The PDK used here is IHP SG13G2 with a modified .lib file: the timing, capacitance and power values were changed, while the .lef, .gds and wire RC files are unchanged. All results below are for the modified .lib, and differ from what the original PDK gives.

File: src/rtl/tl_axi_slave_pkg.sv
// Shared types for the AXI slave bridge: request-recorder entry layout, AXI/PCIe
// status encodings and the completion-status to AXI response mapping.
package tl_axi_slave_pkg;

  localparam int REC_ID_W  = 4;
  localparam int REC_LEN_W = 8;

  typedef struct packed {
    logic                 valid;
    logic                 is_write;
    logic [REC_ID_W-1:0]  axi_id;
    logic [REC_LEN_W-1:0] len;
  } req_rec_entry_t;

  typedef enum logic [1:0] {
    AXI_OKAY   = 2'b00,
    AXI_EXOKAY = 2'b01,
    AXI_SLVERR = 2'b10,
    AXI_DECERR = 2'b11
  } axi_resp_e;

  typedef enum logic [2:0] {
    CPL_SC  = 3'b000,
    CPL_UR  = 3'b001,
    CPL_CRS = 3'b010,
    CPL_CA  = 3'b100
  } cpl_status_e;

  // Unsupported request is an address decode miss; everything else non-SC is a slave error.
  function automatic axi_resp_e cpl_to_axi_resp(input logic [2:0] status);
    axi_resp_e resp;
    case (status)
      CPL_SC:          resp = AXI_OKAY;
      CPL_UR:          resp = AXI_DECERR;
      CPL_CRS, CPL_CA: resp = AXI_SLVERR;
      default:         resp = AXI_SLVERR;
    endcase
    return resp;
  endfunction

endpackage

File: src/rtl/cpl_request_lookup_if.sv
// Completion-lookup bundle: completion descriptor in, recorder read/free port,
// and the B / R-control response channels. slave = lookup block, master = its environment.
interface cpl_request_lookup_if
  import tl_axi_slave_pkg::*;
#(
  parameter int TAG_W = 8,
  parameter int ID_W  = REC_ID_W,
  parameter int LEN_W = REC_LEN_W
);

  logic             cpl_valid;
  logic             cpl_ready;
  logic [TAG_W-1:0] cpl_tag;
  logic [2:0]       cpl_status;
  logic             cpl_last;

  logic             req_rd_en;
  logic [TAG_W-1:0] req_rd_addr;
  req_rec_entry_t   req_rd_data;
  logic             req_free_en;
  logic [TAG_W-1:0] req_free_tag;

  logic             wr_rsp_valid;
  logic             wr_rsp_ready;
  logic [ID_W-1:0]  wr_rsp_id;
  logic [1:0]       wr_rsp_resp;

  logic             rd_rsp_valid;
  logic             rd_rsp_ready;
  logic [ID_W-1:0]  rd_rsp_id;
  logic [1:0]       rd_rsp_resp;
  logic [LEN_W-1:0] rd_rsp_len;
  logic             rd_rsp_last;

  logic             err_unexpected;

  modport slave (
    input  cpl_valid, cpl_tag, cpl_status, cpl_last,
    input  req_rd_data,
    input  wr_rsp_ready, rd_rsp_ready,
    output cpl_ready,
    output req_rd_en, req_rd_addr, req_free_en, req_free_tag,
    output wr_rsp_valid, wr_rsp_id, wr_rsp_resp,
    output rd_rsp_valid, rd_rsp_id, rd_rsp_resp, rd_rsp_len, rd_rsp_last,
    output err_unexpected
  );

  modport master (
    output cpl_valid, cpl_tag, cpl_status, cpl_last,
    output req_rd_data,
    output wr_rsp_ready, rd_rsp_ready,
    input  cpl_ready,
    input  req_rd_en, req_rd_addr, req_free_en, req_free_tag,
    input  wr_rsp_valid, wr_rsp_id, wr_rsp_resp,
    input  rd_rsp_valid, rd_rsp_id, rd_rsp_resp, rd_rsp_len, rd_rsp_last,
    input  err_unexpected
  );

endinterface

File: src/rtl/cpl_request_lookup.sv
// Reads the recorder entry for each completion tag and routes an AXI B or R-control response.
// Accept at T, response valid from T+3 (error pulse T+2); single completion in flight, cpl_ready low until handshake.
module cpl_request_lookup
  import tl_axi_slave_pkg::*;
#(
  parameter int TAG_W = 8,
  parameter int ID_W  = REC_ID_W,
  parameter int LEN_W = REC_LEN_W
) (
  input logic                 clk,
  input logic                 arst_n,
  cpl_request_lookup_if.slave bus
);

  typedef enum logic [1:0] {
    IDLE   = 2'd0,
    LOOKUP = 2'd1,
    DECODE = 2'd2,
    RESP   = 2'd3
  } state_e;

  state_e           state;

  // Completion captured on accept
  logic [TAG_W-1:0] tag_q;
  logic [2:0]       status_q;
  logic             last_q;

  // Recorder entry and mapped status, registered in LOOKUP
  logic             ent_valid_q;
  logic             ent_write_q;
  logic [ID_W-1:0]  ent_id_q;
  logic [LEN_W-1:0] ent_len_q;
  axi_resp_e        ent_resp_q;

  // Registered outputs
  logic             cpl_ready_q;
  logic             wr_vld_q;
  logic             rd_vld_q;
  logic [ID_W-1:0]  rsp_id_q;
  axi_resp_e        rsp_resp_q;
  logic [LEN_W-1:0] rsp_len_q;
  logic             rsp_last_q;
  logic             err_q;

  logic             accept;
  logic             wr_hs;
  logic             rd_hs;

  // cpl_ready_q is only ever high in IDLE, so it doubles as the accept window.
  assign accept = bus.cpl_valid && cpl_ready_q;
  assign wr_hs  = wr_vld_q && bus.wr_rsp_ready;
  assign rd_hs  = rd_vld_q && bus.rd_rsp_ready;

  assign bus.cpl_ready      = cpl_ready_q;
  assign bus.req_rd_en      = accept;
  assign bus.req_rd_addr    = accept ? bus.cpl_tag : '0;

  // A write is always a single completion, so its handshake releases the entry unconditionally.
  assign bus.req_free_en    = wr_hs || (rd_hs && last_q);
  assign bus.req_free_tag   = bus.req_free_en ? tag_q : '0;

  assign bus.wr_rsp_valid   = wr_vld_q;
  assign bus.wr_rsp_id      = rsp_id_q;
  assign bus.wr_rsp_resp    = rsp_resp_q;
  assign bus.rd_rsp_valid   = rd_vld_q;
  assign bus.rd_rsp_id      = rsp_id_q;
  assign bus.rd_rsp_resp    = rsp_resp_q;
  assign bus.rd_rsp_len     = rsp_len_q;
  assign bus.rd_rsp_last    = rsp_last_q;
  assign bus.err_unexpected = err_q;

  always_ff @(posedge clk or negedge arst_n) begin
    if (!arst_n) begin
      state       <= IDLE;
      tag_q       <= '0;
      status_q    <= '0;
      last_q      <= 1'b0;
      ent_valid_q <= 1'b0;
      ent_write_q <= 1'b0;
      ent_id_q    <= '0;
      ent_len_q   <= '0;
      ent_resp_q  <= AXI_OKAY;
      cpl_ready_q <= 1'b0;
      wr_vld_q    <= 1'b0;
      rd_vld_q    <= 1'b0;
      rsp_id_q    <= '0;
      rsp_resp_q  <= AXI_OKAY;
      rsp_len_q   <= '0;
      rsp_last_q  <= 1'b0;
      err_q       <= 1'b0;
    end else begin
      err_q <= 1'b0;
      case (state)
        IDLE: begin
          cpl_ready_q <= 1'b1;
          if (accept) begin
            tag_q       <= bus.cpl_tag;
            status_q    <= bus.cpl_status;
            last_q      <= bus.cpl_last;
            cpl_ready_q <= 1'b0;
            state       <= LOOKUP;
          end
        end

        LOOKUP: begin
          ent_valid_q <= bus.req_rd_data.valid;
          ent_write_q <= bus.req_rd_data.is_write;
          ent_id_q    <= bus.req_rd_data.axi_id;
          ent_len_q   <= bus.req_rd_data.len;
          ent_resp_q  <= cpl_to_axi_resp(status_q);
          // Raised here so the pulse lands in the DECODE cycle.
          err_q       <= !bus.req_rd_data.valid;
          state       <= DECODE;
        end

        DECODE: begin
          if (!ent_valid_q) begin
            cpl_ready_q <= 1'b1;
            state       <= IDLE;
          end else begin
            wr_vld_q    <= ent_write_q;
            rd_vld_q    <= !ent_write_q;
            rsp_id_q    <= ent_id_q;
            rsp_resp_q  <= ent_resp_q;
            rsp_len_q   <= ent_len_q;
            rsp_last_q  <= last_q;
            state       <= RESP;
          end
        end

        RESP: begin
          if (wr_hs || rd_hs) begin
            wr_vld_q    <= 1'b0;
            rd_vld_q    <= 1'b0;
            cpl_ready_q <= 1'b1;
            state       <= IDLE;
          end
        end

        default: state <= IDLE;
      endcase
    end
  end

  a_one_channel: assert property (@(posedge clk) disable iff (!arst_n)
    !(wr_vld_q && rd_vld_q));

  a_wr_hold: assert property (@(posedge clk) disable iff (!arst_n)
    (wr_vld_q && !bus.wr_rsp_ready) |=> (wr_vld_q && $stable(rsp_id_q) && $stable(rsp_resp_q)));

  a_rd_hold: assert property (@(posedge clk) disable iff (!arst_n)
    (rd_vld_q && !bus.rd_rsp_ready) |=>
      (rd_vld_q && $stable(rsp_id_q) && $stable(rsp_resp_q) && $stable(rsp_len_q) && $stable(rsp_last_q)));

  a_ready_only_idle: assert property (@(posedge clk) disable iff (!arst_n)
    cpl_ready_q |-> (state == IDLE));

endmodule

File: src/flat_wrapper.sv
// flat-port wrapper written by rule: the top's interface ports become plain ports
module cpl_request_lookup_flat import tl_axi_slave_pkg::*;
#(
  parameter int TAG_W = 8,
  parameter int ID_W  = REC_ID_W,
  parameter int LEN_W = REC_LEN_W
)
  (clk, arst_n, bus_cpl_valid, bus_cpl_tag, bus_cpl_status, bus_cpl_last, bus_req_rd_data, bus_wr_rsp_ready, bus_rd_rsp_ready, bus_cpl_ready, bus_req_rd_en, bus_req_rd_addr, bus_req_free_en, bus_req_free_tag, bus_wr_rsp_valid, bus_wr_rsp_id, bus_wr_rsp_resp, bus_rd_rsp_valid, bus_rd_rsp_id, bus_rd_rsp_resp, bus_rd_rsp_len, bus_rd_rsp_last, bus_err_unexpected);
  cpl_request_lookup_if #(.TAG_W(TAG_W), .ID_W(ID_W), .LEN_W(LEN_W)) bus_i ();
  input logic clk;
  input logic arst_n;
  input wire logic [$bits(bus_i.cpl_valid)-1:0] bus_cpl_valid;
  input wire logic [$bits(bus_i.cpl_tag)-1:0] bus_cpl_tag;
  input wire logic [$bits(bus_i.cpl_status)-1:0] bus_cpl_status;
  input wire logic [$bits(bus_i.cpl_last)-1:0] bus_cpl_last;
  input wire logic [$bits(bus_i.req_rd_data)-1:0] bus_req_rd_data;
  input wire logic [$bits(bus_i.wr_rsp_ready)-1:0] bus_wr_rsp_ready;
  input wire logic [$bits(bus_i.rd_rsp_ready)-1:0] bus_rd_rsp_ready;
  output wire logic [$bits(bus_i.cpl_ready)-1:0] bus_cpl_ready;
  output wire logic [$bits(bus_i.req_rd_en)-1:0] bus_req_rd_en;
  output wire logic [$bits(bus_i.req_rd_addr)-1:0] bus_req_rd_addr;
  output wire logic [$bits(bus_i.req_free_en)-1:0] bus_req_free_en;
  output wire logic [$bits(bus_i.req_free_tag)-1:0] bus_req_free_tag;
  output wire logic [$bits(bus_i.wr_rsp_valid)-1:0] bus_wr_rsp_valid;
  output wire logic [$bits(bus_i.wr_rsp_id)-1:0] bus_wr_rsp_id;
  output wire logic [$bits(bus_i.wr_rsp_resp)-1:0] bus_wr_rsp_resp;
  output wire logic [$bits(bus_i.rd_rsp_valid)-1:0] bus_rd_rsp_valid;
  output wire logic [$bits(bus_i.rd_rsp_id)-1:0] bus_rd_rsp_id;
  output wire logic [$bits(bus_i.rd_rsp_resp)-1:0] bus_rd_rsp_resp;
  output wire logic [$bits(bus_i.rd_rsp_len)-1:0] bus_rd_rsp_len;
  output wire logic [$bits(bus_i.rd_rsp_last)-1:0] bus_rd_rsp_last;
  output wire logic [$bits(bus_i.err_unexpected)-1:0] bus_err_unexpected;
  assign bus_i.cpl_valid = bus_cpl_valid;
  assign bus_i.cpl_tag = bus_cpl_tag;
  assign bus_i.cpl_status = bus_cpl_status;
  assign bus_i.cpl_last = bus_cpl_last;
  assign bus_i.req_rd_data = bus_req_rd_data;
  assign bus_i.wr_rsp_ready = bus_wr_rsp_ready;
  assign bus_i.rd_rsp_ready = bus_rd_rsp_ready;
  assign bus_cpl_ready = bus_i.cpl_ready;
  assign bus_req_rd_en = bus_i.req_rd_en;
  assign bus_req_rd_addr = bus_i.req_rd_addr;
  assign bus_req_free_en = bus_i.req_free_en;
  assign bus_req_free_tag = bus_i.req_free_tag;
  assign bus_wr_rsp_valid = bus_i.wr_rsp_valid;
  assign bus_wr_rsp_id = bus_i.wr_rsp_id;
  assign bus_wr_rsp_resp = bus_i.wr_rsp_resp;
  assign bus_rd_rsp_valid = bus_i.rd_rsp_valid;
  assign bus_rd_rsp_id = bus_i.rd_rsp_id;
  assign bus_rd_rsp_resp = bus_i.rd_rsp_resp;
  assign bus_rd_rsp_len = bus_i.rd_rsp_len;
  assign bus_rd_rsp_last = bus_i.rd_rsp_last;
  assign bus_err_unexpected = bus_i.err_unexpected;
  cpl_request_lookup #(.TAG_W(TAG_W), .ID_W(ID_W), .LEN_W(LEN_W)) u_core (.clk(clk), .arst_n(arst_n), .bus(bus_i));
endmodule
File: config.mk
export PLATFORM = ihp-sg13g2
export DESIGN_NAME = cpl_request_lookup_flat
export DESIGN_NICKNAME = d
export VERILOG_FILES = /design/src/rtl/tl_axi_slave_pkg.sv /design/src/rtl/cpl_request_lookup_if.sv /design/src/rtl/cpl_request_lookup.sv /design/src/flat_wrapper.sv
export SDC_FILE = /design/constraint.sdc
export NUM_CORES = 1
export LEC_CHECK = 0
export BUFFER_PORTS_ARGS = -buffer_cell sg13g2_buf_2
export CAP_MARGIN = 0
export CORE_MARGIN = 22
export CORE_UTILIZATION = 40
export CTS_BUF_LIST = sg13g2_buf_8
export DETAILED_ROUTE_END_ITERATION = 10
export HOLD_SLACK_MARGIN = 0.1
export LIB_FILES = /design/modified/sg13g2_stdcell_typ_1p20V_25C.lib
export PLACE_DENSITY = 0.66
export SYNTH_ARGS = -nofsm -noshare
export SYNTH_HDL_FRONTEND = slang
export SYNTH_SLANG_ARGS = --single-unit
File: constraint.sdc
create_clock -name clk -period 2.05 [get_ports clk]
set_input_delay 0.1025 -clock clk [delete_from_list [all_inputs] [get_ports clk]]
set_output_delay 0.1025 -clock clk [all_outputs]
set_load 0.01 [all_outputs]
File: ihp-sg13g2_excerpts/config.mk
# From ihp-sg13g2/config.mk (excerpt)
# The design's config.mk overrides what is set with ?=.
export DONT_USE_CELLS += \
sg13g2_lgcp_1 \
sg13g2_sighold \
sg13g2_slgcp_1 \
sg13g2_dfrbp_2
export CORE_MARGIN ?= 17.5
export PLACE_DENSITY ?= 0.65
export MIN_ROUTING_LAYER    ?= Metal2
export MAX_ROUTING_LAYER    ?= Metal5
File: ihp-sg13g2_excerpts/tech.lef
# From ihp-sg13g2/lef/sg13g2_tech.lef (excerpt)
LAYER Metal1
  TYPE ROUTING ;
  DIRECTION HORIZONTAL ;
  PITCH 0.42 ;
  WIDTH 0.16 ;
END Metal1
LAYER Metal2
  TYPE ROUTING ;
  DIRECTION VERTICAL ;
  PITCH 0.48 ;
  WIDTH 0.20 ;
END Metal2
LAYER Metal3
  TYPE ROUTING ;
  DIRECTION HORIZONTAL ;
  PITCH 0.42 ;
  WIDTH 0.20 ;
END Metal3
LAYER Metal4
  TYPE ROUTING ;
  DIRECTION VERTICAL ;
  PITCH 0.48 ;
  WIDTH 0.20 ;
END Metal4
LAYER Metal5
  TYPE ROUTING ;
  DIRECTION HORIZONTAL ;
  PITCH 0.42 ;
  WIDTH 0.20 ;
END Metal5
# From ihp-sg13g2/lef/sg13g2_stdcell.lef (excerpt)
SITE CoreSite
  CLASS CORE ;
  SIZE 0.48 BY 3.78 ;
END CoreSite
File: ihp-sg13g2_excerpts/setRC.tcl
# From ihp-sg13g2/setRC.tcl (excerpt)
# Resistance in kohm and capacitance in pF, per um of wire. Final timing uses extracted values instead.
set_layer_rc -layer Metal2 -resistance 2.53519E-03 -capacitance 1.69121E-04
set_layer_rc -layer Metal3 -resistance 1.54329E-03 -capacitance 1.82832E-04
set_layer_rc -layer Metal4 -resistance 6.31424E-04 -capacitance 1.66454E-04
set_layer_rc -layer Metal5 -resistance 6.84051E-04 -capacitance 8.57431E-05
set_wire_rc -signal -resistance 2.07259E-03 -capacitance 1.73072E-04
set_wire_rc -clock -resistance 2.48603E-03 -capacitance 1.44812E-04
File: ihp-sg13g2_excerpts/modified/cells.lib
/* Modified .lib (not the original IHP SG13G2 values) */
/* An excerpt, not the whole library; the values are the modified ones that the flow read. It holds,
   for a selection of cell families, the type with the most total area after synthesis (run 1). Some
   cells of the worst setup path after synthesis (run 1) are included. Delay tables are given for
   some arcs of that path, cut to the rows and columns near its slews and loads. Of an arc's
   conditions, only those that set its delay on the path are kept. Further tables are examples, with
   their first few index points only. Other cells, attributes and tables are omitted. */
/* /design/modified/sg13g2_stdcell_typ_1p20V_25C.lib (modified) */
library (sg13g2_stdcell_typ_1p20V_25C) {
  delay_model : table_lookup;
  capacitive_load_unit (1,pf);
  leakage_power_unit : "1pW";
  time_unit : "1ns";
  voltage_unit : "1V";
  nom_voltage : 1.2;
  power_lut_template (POWER_7x7ds1) {
    variable_1 : input_transition_time;
    variable_2 : total_output_net_capacitance;
  }
  lu_table_template (TIMING_DELAY_7x7ds1) {
    variable_1 : input_net_transition;
    variable_2 : total_output_net_capacitance;
  }
  power_lut_template (passive_POWER_7x1ds1) {
    variable_1 : input_transition_time;
  }
  cell (sg13g2_a21oi_1) {
    area : 9.072;
    cell_leakage_power : 59.528;
    pin (Y) {
      direction : "output";
      function : "!((A1*A2)+B1)";
      timing () {
        related_pin : "A1";
        timing_sense : negative_unate;
        timing_type : combinational;
        cell_rise (TIMING_DELAY_7x7ds1) {
          index_1 ("0.0186, 0.0966, 0.174");
          index_2 ("0.001, 0.0234, 0.039");
          values ( \
            "0.0530085, 0.201934, 0.303672", \
            "0.082092, 0.238613, 0.340829", \
            "0.0980124, 0.269451, 0.372968" \
          );
        }
      }
    }
    pin (A1) {
      direction : "input";
      capacitance : 0.00385782;
    }
    pin (A2) {
      direction : "input";
      capacitance : 0.00390335;
    }
    pin (B1) {
      direction : "input";
      capacitance : 0.00368421;
    }
  }
  cell (sg13g2_and2_1) {
    area : 9.072;
    cell_leakage_power : 79.8138;
    pin (X) {
      direction : "output";
      function : "(A*B)";
      timing () {
        related_pin : "A";
        timing_sense : positive_unate;
        timing_type : combinational;
        cell_rise (TIMING_DELAY_7x7ds1) {
          index_1 ("0.0186, 0.0966, 0.174");
          index_2 ("0.001, 0.0234");
          values ( \
            "0.0875127, 0.178308", \
            "0.130003, 0.222083", \
            "0.157887, 0.251057" \
          );
        }
      }
      timing () {
        related_pin : "B";
        timing_sense : positive_unate;
        timing_type : combinational;
        cell_rise (TIMING_DELAY_7x7ds1) {
          index_1 ("0.0186, 0.0966");
          index_2 ("0.001, 0.0234");
          values ( \
            "0.093541, 0.184413", \
            "0.134352, 0.226266" \
          );
        }
      }
      internal_power () {
        related_pin : "B";
        rise_power (POWER_7x7ds1) {
          index_1 ("0.0186, 0.0966, 0.174");
          index_2 ("0.001, 0.0234");
          values ( \
            "0.0055624, 0.00584888", \
            "0.00538691, 0.00564337", \
            "0.00535494, 0.00556872" \
          );
        }
      }
    }
    pin (A) {
      direction : "input";
      capacitance : 0.00335618;
    }
    pin (B) {
      direction : "input";
      capacitance : 0.00334768;
    }
  }
  cell (sg13g2_buf_16) {
    area : 45.36;
    pin (X) {
      direction : "output";
      function : "A";
      timing () {
        related_pin : "A";
        timing_sense : positive_unate;
        timing_type : combinational;
        cell_rise (TIMING_DELAY_7x7ds1) {
          index_1 ("0.0186, 0.0966");
          index_2 ("0.001, 0.3744");
          values ( \
            "0.0492532, 0.114349", \
            "0.0823768, 0.148523" \
          );
        }
      }
    }
    pin (A) {
      direction : "input";
      capacitance : 0.0250634;
    }
  }
  cell (sg13g2_buf_4) {
    area : 14.5152;
    cell_leakage_power : 128.195;
    pin (X) {
      direction : "output";
      function : "A";
    }
    pin (A) {
      direction : "input";
      capacitance : 0.00544216;
    }
  }
  cell (sg13g2_dfrbpq_1) {
    area : 48.9888;
    cell_leakage_power : 352.256;
    pin (Q) {
      direction : "output";
      function : "IQ";
      timing () {
        related_pin : "CLK";
        timing_sense : non_unate;
        timing_type : rising_edge;
        cell_rise (TIMING_DELAY_7x7ds1) {
          index_1 ("0.0186, 0.0966");
          index_2 ("0.001, 0.0234, 0.039");
          values ( \
            "0.135991, 0.192754, 0.230439", \
            "0.168678, 0.225941, 0.263727" \
          );
        }
      }
    }
    pin (CLK) {
      direction : "input";
      capacitance : 0.00285277;
      internal_power () {
        rise_power (passive_POWER_7x1ds1) {
          index_1 ("0.0186, 0.0966");
          values ( \
            "0.0127038, 0.0122596" \
          );
        }
      }
    }
    pin (D) {
      direction : "input";
      capacitance : 0.00146221;
    }
    pin (RESET_B) {
      direction : "input";
      capacitance : 0.00523926;
    }
    ff (IQ,IQN) {
      clear : "RESET_B'";
      clocked_on : "CLK";
      next_state : "D";
    }
  }
  cell (sg13g2_inv_1) {
    area : 5.4432;
    cell_leakage_power : 28.3514;
    pin (Y) {
      direction : "output";
      function : "!(A)";
      timing () {
        related_pin : "A";
        timing_sense : negative_unate;
        timing_type : combinational;
        cell_rise (TIMING_DELAY_7x7ds1) {
          index_1 ("0.0186, 0.0966, 0.174");
          index_2 ("0.001, 0.0234, 0.039");
          values ( \
            "0.0326979, 0.134986, 0.203738", \
            "0.0633351, 0.202533, 0.274024", \
            "0.0786403, 0.256038, 0.335867" \
          );
        }
      }
    }
    pin (A) {
      direction : "input";
      capacitance : 0.00275275;
    }
  }
  cell (sg13g2_mux2_1) {
    area : 18.144;
    cell_leakage_power : 145.34;
    pin (X) {
      direction : "output";
      function : "(!S*A0)+(S*A1)";
      timing () {
        related_pin : "S";
        timing_sense : negative_unate;
        timing_type : combinational;
        when : "(A0 * !A1)";
        cell_fall (TIMING_DELAY_7x7ds1) {
          index_1 ("0.0186, 0.0966");
          index_2 ("0.001, 0.0234");
          values ( \
            "0.120588, 0.178075", \
            "0.149633, 0.207057" \
          );
        }
      }
      internal_power () {
        related_pin : "S";
        rise_power (POWER_7x7ds1) {
          index_1 ("0.0186, 0.0966");
          index_2 ("0.001, 0.0234, 0.039");
          values ( \
            "0.00862293, 0.0089845, 0.00901063", \
            "0.00853616, 0.00887939, 0.00893487" \
          );
        }
      }
    }
    pin (A0) {
      direction : "input";
      capacitance : 0.00308641;
    }
    pin (A1) {
      direction : "input";
      capacitance : 0.00320192;
    }
    pin (S) {
      direction : "input";
      capacitance : 0.00560584;
    }
  }
  cell (sg13g2_nand2b_1) {
    area : 9.072;
    cell_leakage_power : 75.8846;
    pin (Y) {
      direction : "output";
      function : "!(!A_N*B)";
      timing () {
        related_pin : "A_N";
        timing_sense : positive_unate;
        timing_type : combinational;
        cell_rise (TIMING_DELAY_7x7ds1) {
          index_1 ("0.0186, 0.0966");
          index_2 ("0.001, 0.0234");
          values ( \
            "0.0505272, 0.114036", \
            "0.0828779, 0.14694" \
          );
        }
      }
    }
    pin (A_N) {
      direction : "input";
      capacitance : 0.00331843;
    }
    pin (B) {
      direction : "input";
      capacitance : 0.00447755;
    }
  }
  cell (sg13g2_nor4_1) {
    area : 10.8864;
    cell_leakage_power : 58.8595;
    pin (Y) {
      direction : "output";
      function : "!(A+B+C+D)";
      timing () {
        related_pin : "A";
        timing_sense : negative_unate;
        timing_type : combinational;
        cell_rise (TIMING_DELAY_7x7ds1) {
          index_1 ("0.0186, 0.0966, 0.174");
          index_2 ("0.001, 0.0234");
          values ( \
            "0.135568, 0.447644", \
            "0.165158, 0.478147", \
            "0.184874, 0.500739" \
          );
        }
      }
    }
    pin (A) {
      direction : "input";
      capacitance : 0.00373344;
    }
    pin (B) {
      direction : "input";
      capacitance : 0.00375375;
    }
    pin (C) {
      direction : "input";
      capacitance : 0.00371541;
    }
    pin (D) {
      direction : "input";
      capacitance : 0.00354074;
    }
  }
  cell (sg13g2_o21ai_1) {
    area : 9.072;
    cell_leakage_power : 84.8488;
    pin (Y) {
      direction : "output";
      function : "!((A1+A2)*B1)";
      timing () {
        related_pin : "A1";
        timing_sense : negative_unate;
        timing_type : combinational;
        cell_rise (TIMING_DELAY_7x7ds1) {
          index_1 ("0.0186, 0.0966, 0.174");
          index_2 ("0.001, 0.0234, 0.039");
          values ( \
            "0.0909044, 0.304133, 0.450138", \
            "0.129674, 0.348204, 0.494594", \
            "0.154882, 0.38592, 0.532847" \
          );
        }
      }
    }
    pin (A1) {
      direction : "input";
      capacitance : 0.00441673;
    }
    pin (A2) {
      direction : "input";
      capacitance : 0.00437619;
    }
    pin (B1) {
      direction : "input";
      capacitance : 0.00420462;
    }
  }
}
(results with the modified .lib)
=== The excerpt's cells in the synthesized netlist (run 1) ===
{| class="wikitable"
|+ Cells by type
! library cell !! number !! area (um2)
|-
| dfrbpq_1 || 49 || 2400.5
|-
| mux2_1 || 41 || 743.9
|-
| and2_1 || 20 || 181.4
|-
| buf_4 || 4 || 58.1
|-
| a21oi_1 || 6 || 54.4
|-
| buf_16 || 1 || 45.4
|-
| nand2b_1 || 4 || 36.3
|-
| nor4_1 || 2 || 21.8
|-
| o21ai_1 || 2 || 18.1
|-
| inv_1 || 3 || 16.3
|-
| types not in the excerpt (12) || 27 || 273.9
|-
| all cells || 159 || 3850.1
|}

=== Cell delays on the worst setup path before layout (run 1) ===
Ideal clock, no wire load.

* Path type: register to register
* Clock arrival at the launching flip-flop: 0.0000 ns

{| class="wikitable"
|+ Arcs
! library cell !! pins !! edge in and out !! slew at the input (ns) !! load (pF) !! cell delay (ns)
|-
| dfrbpq_1 || CLK -> Q || rise -> rise || 0.0000 || 0.0209 || 0.1785
|-
| and2_1 || B -> X || rise -> rise || 0.0813 || 0.0073 || 0.1520
|-
| and2_1 || A -> X || rise -> rise || 0.0582 || 0.0057 || 0.1282
|-
| buf_4 || A -> X || rise -> rise || 0.0500 || 0.0425 || 0.1071
|-
| buf_16 || A -> X || rise -> rise || 0.0522 || 0.0546 || 0.0729
|-
| mux2_1 || S -> X || rise -> fall || 0.0254 || 0.0015 || 0.1244
|}

* Arrival time: 0.7631 ns
* Required time: 1.9453 ns
* Slack: 1.1822 ns

(results with the modified .lib)
==> out/results.txt, run 1 <==
Outcome: finished clean
Well Taps: 0
DRC violation count after routing: 0
Element type at the critical path start: flop
Pin count of the biggest net entering global routing: 9
Mean instance size in the synthesized netlist: 24.2 um^2
Number of library cell types mapped by synthesis: 22
Number of cells on the worst reg-to-reg path: 4
Most common flop cell mapped by yosys: sg13g2_dfrbpq_1
Number of max-cap violations: 0
First-pass GRT wire length: 10300 um
Reg-to-reg critical path startpoint: u_core.bus.cpl_ready
Worst clock skew on the final layout: 1.89 ps
Normalized max-slew margin: 86.1%
Worst setup margin: 807 ps
Most common cell in the netlist: sg13g2_dfrbpq_1
Synthesized cell area: 0.00385 mm^2
Starting density of the core: 41.6%
Maximum cell stage delay along the critical path: 200 ps
Library cell appearing most often on the critical path: sg13g2_and2_1
Fin nets: 289
Clock tree root buffer cell: sg13g2_buf_8
Number of sinks on the clock net: 49
Top area cells in the synthesized netlist: sg13g2_dfrbpq_1 (62%), sg13g2_mux2_1 (19%), sg13g2_and2_1 (4.7%)
Synthesized netlist net count: 190
Avg WL per Cell: 26.8 um
Sum Neg Setup Slack: 0 ps
Required time of the worst setup path: 1950 ps
CP Launch Point: u_core.bus.rd_rsp_valid
Initial detailed-routing violation count: 42
DR WL Metal3: 3810 um
Worst setup slack for register-to-register paths: 890 ps
Hold-critical path depth: 2
Clock latency on the worst-skew pair: 170 ps
Critical Path End Type: output port
Max rail drop VDD: 5040 uV
Endpoint with the worst hold slack: u_core.last_q
Post-DRT Antenna Nets: 0
Yosys top cell by area: sg13g2_dfrbpq_1
Number of antenna violations at the first check in global routing: 0
Period utilization: 60.6%
Total area of sequential cells: 0.00240 mm^2
Global-route congestion overflow total: 0
Worst path cell trace: and2_1 -> a21o_1 -> buf_1 -> and2_1 -> buf_2
Wire length after detailed routing: 7060 um
Total via count in the routed design: 1398
Arrival time of the worst setup path: 1140 ps
Die ar.: 0.0202 mm^2
Row count: 25
RSZ-0062 raised after global routing: no
Clock transition at path regs: 30 ps
Total power: 0.00387 W
Ys Warns: 1
Hold WC Path Type: input port to flop
Die outline width: 142 um
Critical setup path kind: flop to output port
Sequential cell area fraction in the yosys report: 62.3%
Slew at the pin closest to its max-slew limit: 348 ps
Max Buffers Root-to-Sink: 2
Multi-input gate area: 0.00124 mm^2
Final core utilization: 53.0%
1st-pass router iterations: 4
Final period demand of the worst path: 1240 ps
Pre-CTS setup slack: 875 ps
GRT Total Usage: 4.82%
Via density: 5.32
TritonCTS Buffers: 9
Overall die height: 142 um
Highest-delay cell along the critical path: sg13g2_dfrbpq_1
Number of instances in the synthesized netlist: 159
Post-detail-place hpwl: 5700 um
Count of final max-slew check failures: 0
Sum of routed wire segments on Metal2: 3240 um
Final hold vios: 0
Hold path start: bus_cpl_last
Final cell count without fillers: 263
Most numerous cell types in the synthesized netlist: sg13g2_dfrbpq_1 (49), sg13g2_mux2_1 (41), sg13g2_and2_1 (20)
Floorplan core area: 0.00925 mm^2
Filler cells: 497
Number of antenna diodes: 0
Power density over the cells: 790 mW/mm^2
Via count of the first global-routing pass: 1544
Port Buffer Count: 73
Placer Congestion: 0.583
Layout Area Growth over Synthesis: 27.3%
I/O pin count: 74
Fraction of post-synthesis cell area in the top cell type by area: 62.3%
Pins over their fanout limit: 0
Lkg Pwr: 198 nW
Uppermost signal routing layer after detailed routing: Metal4
Metal4 wire length: 4 um
Flop and latch count out of synthesis: 49
TritonCTS clock tree: done
Critical register-to-register path endpoint: u_core.tag_q[3]
# H-tree levels: 3
F_max: 805 MHz
Placed cell count: 234
Proportion of layout cells with a drive suffix above 1: 31.6%
Final count of negative-setup-slack endpoints: 0
Highest net fanout along the worst path: 8
-- flip-flops by register name (all words and copies together), names as in the netlist --
name	flops
u_core.bus.wr_rsp_valid	1
u_core.status_q	3
u_core.ent_write_q	1
u_core.bus.rd_rsp_valid	1
u_core.bus.rd_rsp_last	1
u_core.ent_len_q	8
u_core.bus.rd_rsp_resp	2
u_core.bus.cpl_ready	1
u_core.bus.rd_rsp_id	4
u_core.last_q	1
u_core.ent_id_q	4
u_core.bus.rd_rsp_len	8
u_core.state	2
u_core.tag_q	8
u_core.bus.err_unexpected	1
u_core.ent_valid_q	1
u_core.ent_resp_q	2
-- placed cells by master, fill, tap and decap left out, drive strengths merged, types with 2 or more instances in the layout --
cell / count
dfrbpq: 49
and2: 20
nor3: 2
mux2: 41
nand3: 2
a21oi: 6
inv: 10
nor2: 2
a21o: 4
nor4: 2
buf: 99
dlygate4sd3: 13
nand2b: 5
o21ai: 2
nand3b: 2
a22oi: 2
-- worst max-delay path by stage --
stage / end / slack [ps]
after floorplan: u_core.status_q[1] / 1180
after global placement: u_core.tag_q[3] / 910
after detailed placement: u_core.tag_q[3] / 870
after CTS: bus_req_free_tag[3] / 800
after global routing: bus_req_free_tag[3] / 720
final: bus_req_free_tag[3] / 810
-- layer usage --
layer / global-route usage [%] / vias to the layer above
Metal1: - / 783
Metal2: 10.3 / 613
Metal3: 9.09 / 2
Metal4: 0 / 0
Metal5: 0 / -
-- where the power goes --
| group | switching [W] | internal (W) |
|---|---|---|
| Sequential | 0.000197 | 0.00223 |
| Combinational | 0.000418 | 0.000523 |
| Clock | 0.000259 | 0.000243 |
-- stage by stage --
| stage | hold WS (ps) | area (um^2) |
|---|---|---|
| floorplan | 158 | 3850 |
| global placement | 223 | 4440 |
| detailed placement | 225 | 4440 |
| CTS | 100 | 4870 |
| global route | 101 | 4900 |
| finish | 105 | 4900 |
-- critical path: cells and delay by family, from the launching register on --
family | cells | cell delay, ps
and+or+nand+nor | 2 | 370
buffers and inverters | 2 | 230
DFF | 1 | 200
AOI/OAI and AO/OA | 1 | 170
-- final cells by class --
type / instances / share of cell area (%)
multi-input combinational: 92 / 25.2
clock inverter: 7 / 0.777
sequential: 49 / 49.0
timing repair buffer: 103 / 20.4
clock buffer: 9 / 4.33
inverter: 3 / 0.333
-- cell families after synthesis --
family | count (synthesis) | share of synthesized area [%]
flip-flops | 49 | 62.3
AO/OA/AOI/OAI | 14 | 3.77
AND/OR/NAND/NOR | 37 | 9.00
buffers and inverters | 18 | 5.56
multiplexers | 41 | 19.3
-- what timing repair did --
item,in CTS,in global routing
setup buffers,0,0
hold endpoints to repair,11,2
hold buffers,11,2
resized for setup,0,0
Power figures use the tool's default switching activity.
==> inputs of run 2 (changes only) <==
Settings changed: ABC_AREA set to 1, PLACE_DENSITY 0.66 to 0.69.
Clock period 2.05 ns to 1 ns, I/O delays scaled along.
(results with the modified .lib)
==> run 2 against run 1 <==
Compared with the run above: first-iteration DRC count grew 7.1%; clock-buffer cell count is the same; register-to-register slack worse by 820 ps; clock power rose by 110%; sequential cell count unchanged; critical path depth rose by 1; die area shrank 1.0%.
==> out/results.txt, run 2 <==
Outcome: finished clean
Fraction of post-synthesis cell area in the top cell type by area: 63.3% (+0.92 points)
Global-route congestion overflow total: 0 (unchanged)
Placer Congestion: 0.500 (-14%)
Sum of routed wire segments on Metal2: 4350 um (+34%)
Final hold vios: 0 (unchanged)
Total power: 0.00816 W (+110%)
Element type at the critical path start: flop
Number of library cell types mapped by synthesis: 18 (-18%)
Max rail drop VDD: 9790 uV (+94%)
Sum Neg Setup Slack: 0 ps (unchanged)
DR WL Metal3: 3060 um (-20%)
Post-synthesis simple-gate area fraction: 16.3% (+7.3 points)
Most common cell after layout, fill and taps aside: sg13g2_buf_2
Number of instances in the synthesized netlist: 210 (+32%)
Starting density of the core: 41.4% (-0.20 points)
Metal4 wire length: 39 um (+880%)
Most numerous cell types in the synthesized netlist: sg13g2_dfrbpq_1 (49), sg13g2_nand2_1 (31), sg13g2_nor2_1 (24)
Mean instance size in the synthesized netlist: 18.1 um^2 (-25%)
DRC violation count after routing: 0 (unchanged)
Fin nets: 358 (+24%)
Final count of negative-setup-slack endpoints: 0 (unchanged)
Count of final max-slew check failures: 0 (unchanged)
CP Launch Point: u_core.state[1]
Layout Area Growth over Synthesis: 35.7%
Synthesized cell area: 0.00379 mm^2 (-1.5%)
Commonest non-fill, non-tap cells in the layout: sg13g2_buf_2 (82), sg13g2_dfrbpq_1 (49), sg13g2_nand2_1 (30)
First-pass GRT wire length: 11000 um (+6.6%)
Final cell count without fillers: 332 (+26%)
Number of sinks on the clock net: 49 (unchanged)
RSZ-0062 raised after global routing: no
Number of cells on the worst reg-to-reg path: 6 (+2)
XOR/XNOR share of the synthesized area: 0% (unchanged)
Hold-critical path depth: 3 (+1)
Proportion of layout cells with a drive suffix above 1: 31.3% (-0.23 points)
Port Buffer Count: 73 (unchanged)
Clock transition at path regs: 30 ps (about the same)
F_max: 1080 MHz
Via density: 4.91 (-7.6%)
Hold WC Path Type: input port to flop
Maximum cell stage delay along the critical path: 210 ps (about the same)
Clock latency on the worst-skew pair: 160 ps (about the same)
Lkg Pwr: 181 nW (-8.6%)
Required time of the worst setup path: 1050 ps (-900 ps)
Endpoint with the worst hold slack: u_core.tag_q[4]
Die outline width: 141 um (-0.51%)
TritonCTS Buffers: 9 (unchanged)
Clock tree root buffer cell: sg13g2_buf_8
Pin count of the biggest net entering global routing: 9 (unchanged)
Period utilization: 92.7%
Critical register-to-register path endpoint: u_core.bus.rd_rsp_len[2]
Slew at the pin closest to its max-slew limit: 203 ps (-145 ps)
Post-Route Hold Slack: 128 ps (+22.8 ps)
Arrival time of the worst setup path: 980 ps (-160 ps)
Hold path start: bus_cpl_tag[4]
Yosys top cell by area: sg13g2_dfrbpq_1
Reg-to-reg critical path startpoint: u_core.state[1]
Row count: 25 (unchanged)
Most common flop cell mapped by yosys: sg13g2_dfrbpq_1
Die ar.: 0.0200 mm^2 (-1.0%)
Final period demand of the worst path: 927 ps
Well Taps: 0 (unchanged)
1st-pass router iterations: 4 (unchanged)
Portion of netlist area occupied by mux cells: 4.78% (-15 points)
Number of antenna diodes: 0 (unchanged)
Worst path cell trace: nand2_1 -> nor2_2 -> buf_8 -> buf_1 -> nor2_1 -> a21oi_1
Top area cells in the synthesized netlist: sg13g2_dfrbpq_1 (63%), sg13g2_nand2_1 (5.9%), sg13g2_mux2_1 (4.8%)
Dominant combinational cell family by area after synthesis: simple AND/OR/NAND/NOR gates
GRT Total Usage: 5.08% (+0.26 points)
Worst clock skew on the final layout: 2.33 ps (+0.439 ps)
Wire length after detailed routing: 7440 um (+5.5%)
Avg WL per Cell: 22.4 um (-16%)
Critical setup path kind: flop to flop
Power density over the cells: 1590 mW/mm^2 (+100%)
Pins over their fanout limit: 0 (unchanged)
Flop and latch count out of synthesis: 49 (unchanged)
Normalized max-slew margin: 91.9% (+5.8 points)
Post-DRT Antenna Nets: 0 (unchanged)
Floorplan core area: 0.00916 mm^2 (-0.98%)
Placed cell count: 293 (+25%)
Fraction of the mapped netlist area in compound gates: 7.89% (+4.1 points)
Total via count in the routed design: 1630 (+17%)
Most common cell in the netlist: sg13g2_dfrbpq_1
Overall die height: 141 um (-0.51%)
Via count of the first global-routing pass: 1672 (+8.3%)
Highest net fanout along the worst path: 8 (unchanged)
Critical Path End Type: flop
# H-tree levels: 3 (unchanged)
Final core utilization: 56.2% (+3.2 points)
Max Buffers Root-to-Sink: 2 (unchanged)
I/O pin count: 74 (unchanged)
Number of max-cap violations: 0 (unchanged)
Sequential cell area fraction in the yosys report: 63.3% (+0.92 points)
Highest-delay cell along the critical path: sg13g2_dfrbpq_1
Number of antenna violations at the first check in global routing: 0 (unchanged)
Worst setup slack for register-to-register paths: 70 ps (-820 ps)
Initial detailed-routing violation count: 45 (+7.1%)
Synthesized netlist net count: 241 (+27%)
Post-detail-place hpwl: 5900 um (+3.6%)
TritonCTS clock tree: done
Ys Warns: 1 (unchanged)
## run 2: changes by cell type after synthesis, moves of 4 or more
cell,change
sg13g2_inv_1,+20
sg13g2_nand3_1,+4
sg13g2_nor2b_1,+7
sg13g2_mux2_1,-31
sg13g2_and2_1,-20
sg13g2_o21ai_1,+18
sg13g2_a21oi_1,+7
sg13g2_a21o_1,-4
sg13g2_nand2_1,+30
sg13g2_nor2_1,+22
## run 2: layout make-up
class | instances | area [um^2]
inverters | 26 | 156
repair buffers | 120 | 1240
flip-flops and latches | 49 | 2400
multi-input cells | 121 | 1100
clock buffers | 9 | 212
fillers | 515 | 4010
clock inverters | 7 | 38.1
## run 2: worst max-delay path: cells and delay by family (launching register included)
kind | cells | cell delay [ps]
AND/OR/NAND/NOR | 3 | 300
AO/OA/AOI/OAI | 1 | 70
buffers and inverters | 2 | 230
flip-flops | 1 | 210
## run 2: logic make-up (layout without fill, tap and decap cells)
| kind of cell | after synthesis | count (layout) |
|---|---|---|
| flip-flops | 49 | 49 |
| AND/OR/NAND/NOR | 78 | 78 |
| multiplexers | 10 | 10 |
| buffers and inverters | 40 | 162 |
| AO/OA/AOI/OAI | 33 | 33 |
## run 2: repair_timing
item                                    in CTS  in global routing
endpoints found under the setup margin       4                 20
hold buffers                                19                  0
endpoints found under the hold margin       21                  0
gates resized for setup                      1                  4
pin swaps                                    0                  2
setup buffers                                0                  4
## run 2: worst max path at each step
stage | cells after the start | endpoint
floorplan | 5 | u_core.ent_write_q
global placement | 6 | u_core.bus.rd_rsp_id[2]
detailed placement | 6 | u_core.bus.rd_rsp_len[0]
CTS | 5 | bus_req_free_tag[7]
global route | 6 | u_core.bus.rd_rsp_id[2]
finish | 6 | u_core.bus.rd_rsp_len[2]
## run 2: layer usage
layer / track usage (%) / up-vias / share of wire [%]
Metal1: - / 934 / -
Metal2: 13.3 / 684 / 58
Metal3: 7.66 / 12 / 41
Metal4: 0.0236 / 0 / 0.52
Metal5: 0 / - / 0
## run 2: power by group
group	internal [W]	total, W	switching (W)
registers	0.00457	0.00494	0.000371
logic	0.000984	0.00219	0.00121
clock network	0.000498	0.00103	0.000530
## run 2: stage by stage
step,area [um^2],setup WS [ps]
finish,5150,72.8
CTS,5110,35.9
floorplan,3790,188
detailed placement,4540,38.8
global placement,4540,63.9
global route,5150,4.06
==> inputs of run 3 (changes only) <==
==> constraint.sdc (replaced) <==
create_clock -name clk -period 1 [get_ports clk]
set_input_delay 0.25 -clock clk [delete_from_list [all_inputs] [get_ports clk]]
set_output_delay 0.25 -clock clk [all_outputs]
set_load 0.01 [all_outputs]
(results with the modified .lib)
==> run 3 against run 2 <==
Compared with the run above: the run now ends with negative setup slack unresolved; critical path depth is 1 lower; via count is 1.8% lower; die area stayed put; register-to-register slack better by 30 ps; clock power hardly changed; utilization is 1.8 points lower.
==> out/results.txt, run 3 (synthesis gave the netlist of run 2 again) <==
Commonest non-fill, non-tap cells in the layout: sg13g2_buf_2 (76), sg13g2_dfrbpq_1 (45), sg13g2_inv_1 (30)
GRT Total Usage: 5.22% (+0.15 points)
Clock tree root buffer cell: sg13g2_buf_8
Lkg Pwr: 187 nW (+3.5%)
Initial detailed-routing violation count: 69 (+53%)
Clock latency on the worst-skew pair: 170 ps (about the same)
F_max: 941 MHz (-13%)
Port Buffer Count: 73 (unchanged)
Number of cells on the worst reg-to-reg path: 6 (unchanged)
Critical register-to-register path endpoint: u_core.bus.rd_rsp_len[3]
Final count of negative-setup-slack endpoints: 8 (+8)
Highest-delay cell along the critical path: sg13g2_dfrbpq_2
# H-tree levels: 3 (unchanged)
Violated checks: negative setup slack
Multi-input gate area: 0.00114 mm^2 (+3.6%)
Metal4 wire length: 26 um (-33%)
Floorplan core area: 0.00916 mm^2 (unchanged)
Final hold vios: 0 (unchanged)
Number of hold-repair buffers added at the cts stage: 0 (-19)
Normalized max-slew margin: 92.0% (+0.11 points)
Worst path cell trace: nand3_1 -> nand2_2 -> inv_8 -> nor2b_1 -> buf_2
Pins over their fanout limit: 0 (unchanged)
Arrival time of the worst setup path: 810 ps (-170 ps)
Clock transition at path regs: 30 ps (about the same)
Die ar.: 0.0200 mm^2 (unchanged)
Period utilization: 106% (+14 points)
Sum of routed wire segments on Metal2: 4400 um (+1.2%)
TritonCTS clock tree: done
Hold-critical path depth: 2 (-1)
Max Buffers Root-to-Sink: 2 (unchanged)
Hold WC Path Type: input port to flop
DRC violation count after routing: 0 (unchanged)
Reg-to-reg critical path startpoint: u_core.state[1]
Proportion of layout cells with a drive suffix above 1: 37.1% (+5.8 points)
Die outline width: 141 um (unchanged)
Number of antenna diodes: 0 (unchanged)
I/O pin count: 74 (unchanged)
Number of antenna violations at the first check in global routing: 0 (unchanged)
Avg WL per Cell: 23.3 um (+4.1%)
Maximum cell stage delay along the critical path: 170 ps (-40 ps)
Fin nets: 344 (-3.9%)
Element type at the critical path start: flop
Critical Path End Type: output port
Pin count of the biggest net entering global routing: 9 (unchanged)
Most common cell after layout, fill and taps aside: sg13g2_buf_2
First-pass GRT wire length: 11300 um (+2.4%)
Layout Area Growth over Synthesis: 31.5%
CP Launch Point: u_core.last_q
Via count of the first global-routing pass: 1702 (+1.8%)
Number of sinks on the clock net: 49 (unchanged)
1st-pass router iterations: 4 (unchanged)
Critical setup path kind: flop to output port
Endpoint with the worst hold slack: u_core.bus.err_unexpected
Count of final max-slew check failures: 0 (unchanged)
RSZ-0062 raised after global routing: yes
Worst setup margin: -63.1 ps (-136 ps)
Row count: 25 (unchanged)
Required time of the worst setup path: 750 ps (-300 ps)
Overall die height: 141 um (unchanged)
Well Taps: 0 (unchanged)
Via density: 5.03 (+2.5%)
Placer Congestion: 0.499 (-0.24%)
Post-DRT Antenna Nets: 0 (unchanged)
Sum Neg Setup Slack: -338 ps (-338 ps)
Global-route congestion overflow total: 0 (unchanged)
Wire length after detailed routing: 7420 um (-0.26%)
Power density over the cells: 1660 mW/mm^2 (+4.7%)
Max rail drop VDD: 13200 uV (+34%)
Final cell count without fillers: 318 (-4.2%)
Outcome: finished with violations
Final period demand of the worst path: 1060 ps (+136 ps)
Hold path start: bus_req_rd_data[13]
Post-detail-place hpwl: 5940 um (+0.65%)
Slew at the pin closest to its max-slew limit: 200 ps (-2.79 ps)
Total via count in the routed design: 1600 (-1.8%)
Worst clock skew on the final layout: 1.78 ps (-0.553 ps)
Number of max-cap violations: 0 (unchanged)
Worst setup slack for register-to-register paths: 100 ps (+30 ps)
TritonCTS Buffers: 9 (unchanged)
Filler cells: 517 (+0.39%)
Starting density of the core: 41.4% (unchanged)
Highest net fanout along the worst path: 8 (unchanged)
Placed cell count: 296 (+1.0%)
Total area of sequential cells: 0.00241 mm^2 (+0.30%)
DR WL Metal3: 3000 um (-1.9%)
==> run 3: cell types whose count changed in the layout (fill, tap and decap cells not counted), moves of 3 or more <==
cell | before | now
sg13g2_buf_1 | 15 | 20
sg13g2_buf_2 | 82 | 76
sg13g2_buf_4 | 2 | 5
sg13g2_buf_8 | 11 | 14
sg13g2_dfrbpq_1 | 49 | 45
sg13g2_dfrbpq_2 | 0 | 4
sg13g2_dlygate4sd3_1 | 19 | 0
sg13g2_nor2_1 | 24 | 21
sg13g2_nor2_2 | 2 | 5
sg13g2_nor2b_1 | 8 | 1
sg13g2_nor2b_2 | 0 | 7
==> run 3: per-layer routing <==
| layer | GRT usage, % | vias to the layer above | part of all wire (%) |
|---|---|---|---|
| Metal5 | 0 | - | 0 |
| Metal4 | 0 | 0 | 0.35 |
| Metal3 | 7.68 | 8 | 40 |
| Metal2 | 14.0 | 688 | 59 |
| Metal1 | - | 904 | - |
==> run 3: how the worst max path moves through the flow <==
stage	slack (ps)	to
3_3_place_gp	-60	bus_req_free_tag[4]
4_1_cts	-40	bus_req_free_tag[4]
2_1_floorplan	70	bus_req_free_tag[0]
6_report	-60	bus_req_free_tag[6]
5_1_grt	-110	bus_req_free_tag[6]
3_5_place_dp	-70	bus_req_free_tag[3]
==> run 3: stage by stage <==
step / setup slack, ps / cell area [um^2] / util (%) / hold slack (ps) / power [W]
CTS: -38.5 / 4900 / 53.4 / 199 / 0.00827
floorplan: 69.0 / 3790 / - / 260 / 0.00629
global placement: -56.5 / 4610 / 50.3 / 268 / 0.00710
finish: -63.1 / 4990 / 54.4 / 207 / 0.00828
global route: -114 / 4990 / 54.4 / 202 / 0.00870
detailed placement: -74.0 / 4610 / 50.3 / 274 / 0.00718
==> run 3: what timing repair did <==
action,in CTS,in global routing
resized for setup,8,13
setup buffers,1,7
endpoints found under the setup margin,16,27
pin swaps,1,5
==> run 3: area by class of cell <==
cell class                      instances  area share [%]
Clock buffer                            9            4.26
Inverter                               26            3.24
Multi-Input combinational cell        121            22.9
Sequential cell                        49            48.3
Clock inverter                          7           0.764
Timing Repair Buffer                  106            20.6
==> run 3: critical path: cells and delay by family (launching register included) <==
family	cells	cell delay, ps
buffers and inverters	2	180
DFF	1	170
and+or+nand+nor	3	300
==> run 3: power breakdown <==
part | internal, W | switching, W
clock network | 0.000498 | 0.000530
registers | 0.00459 | 0.000336
logic | 0.00105 | 0.00127
total | 0.00614 | 0.00214
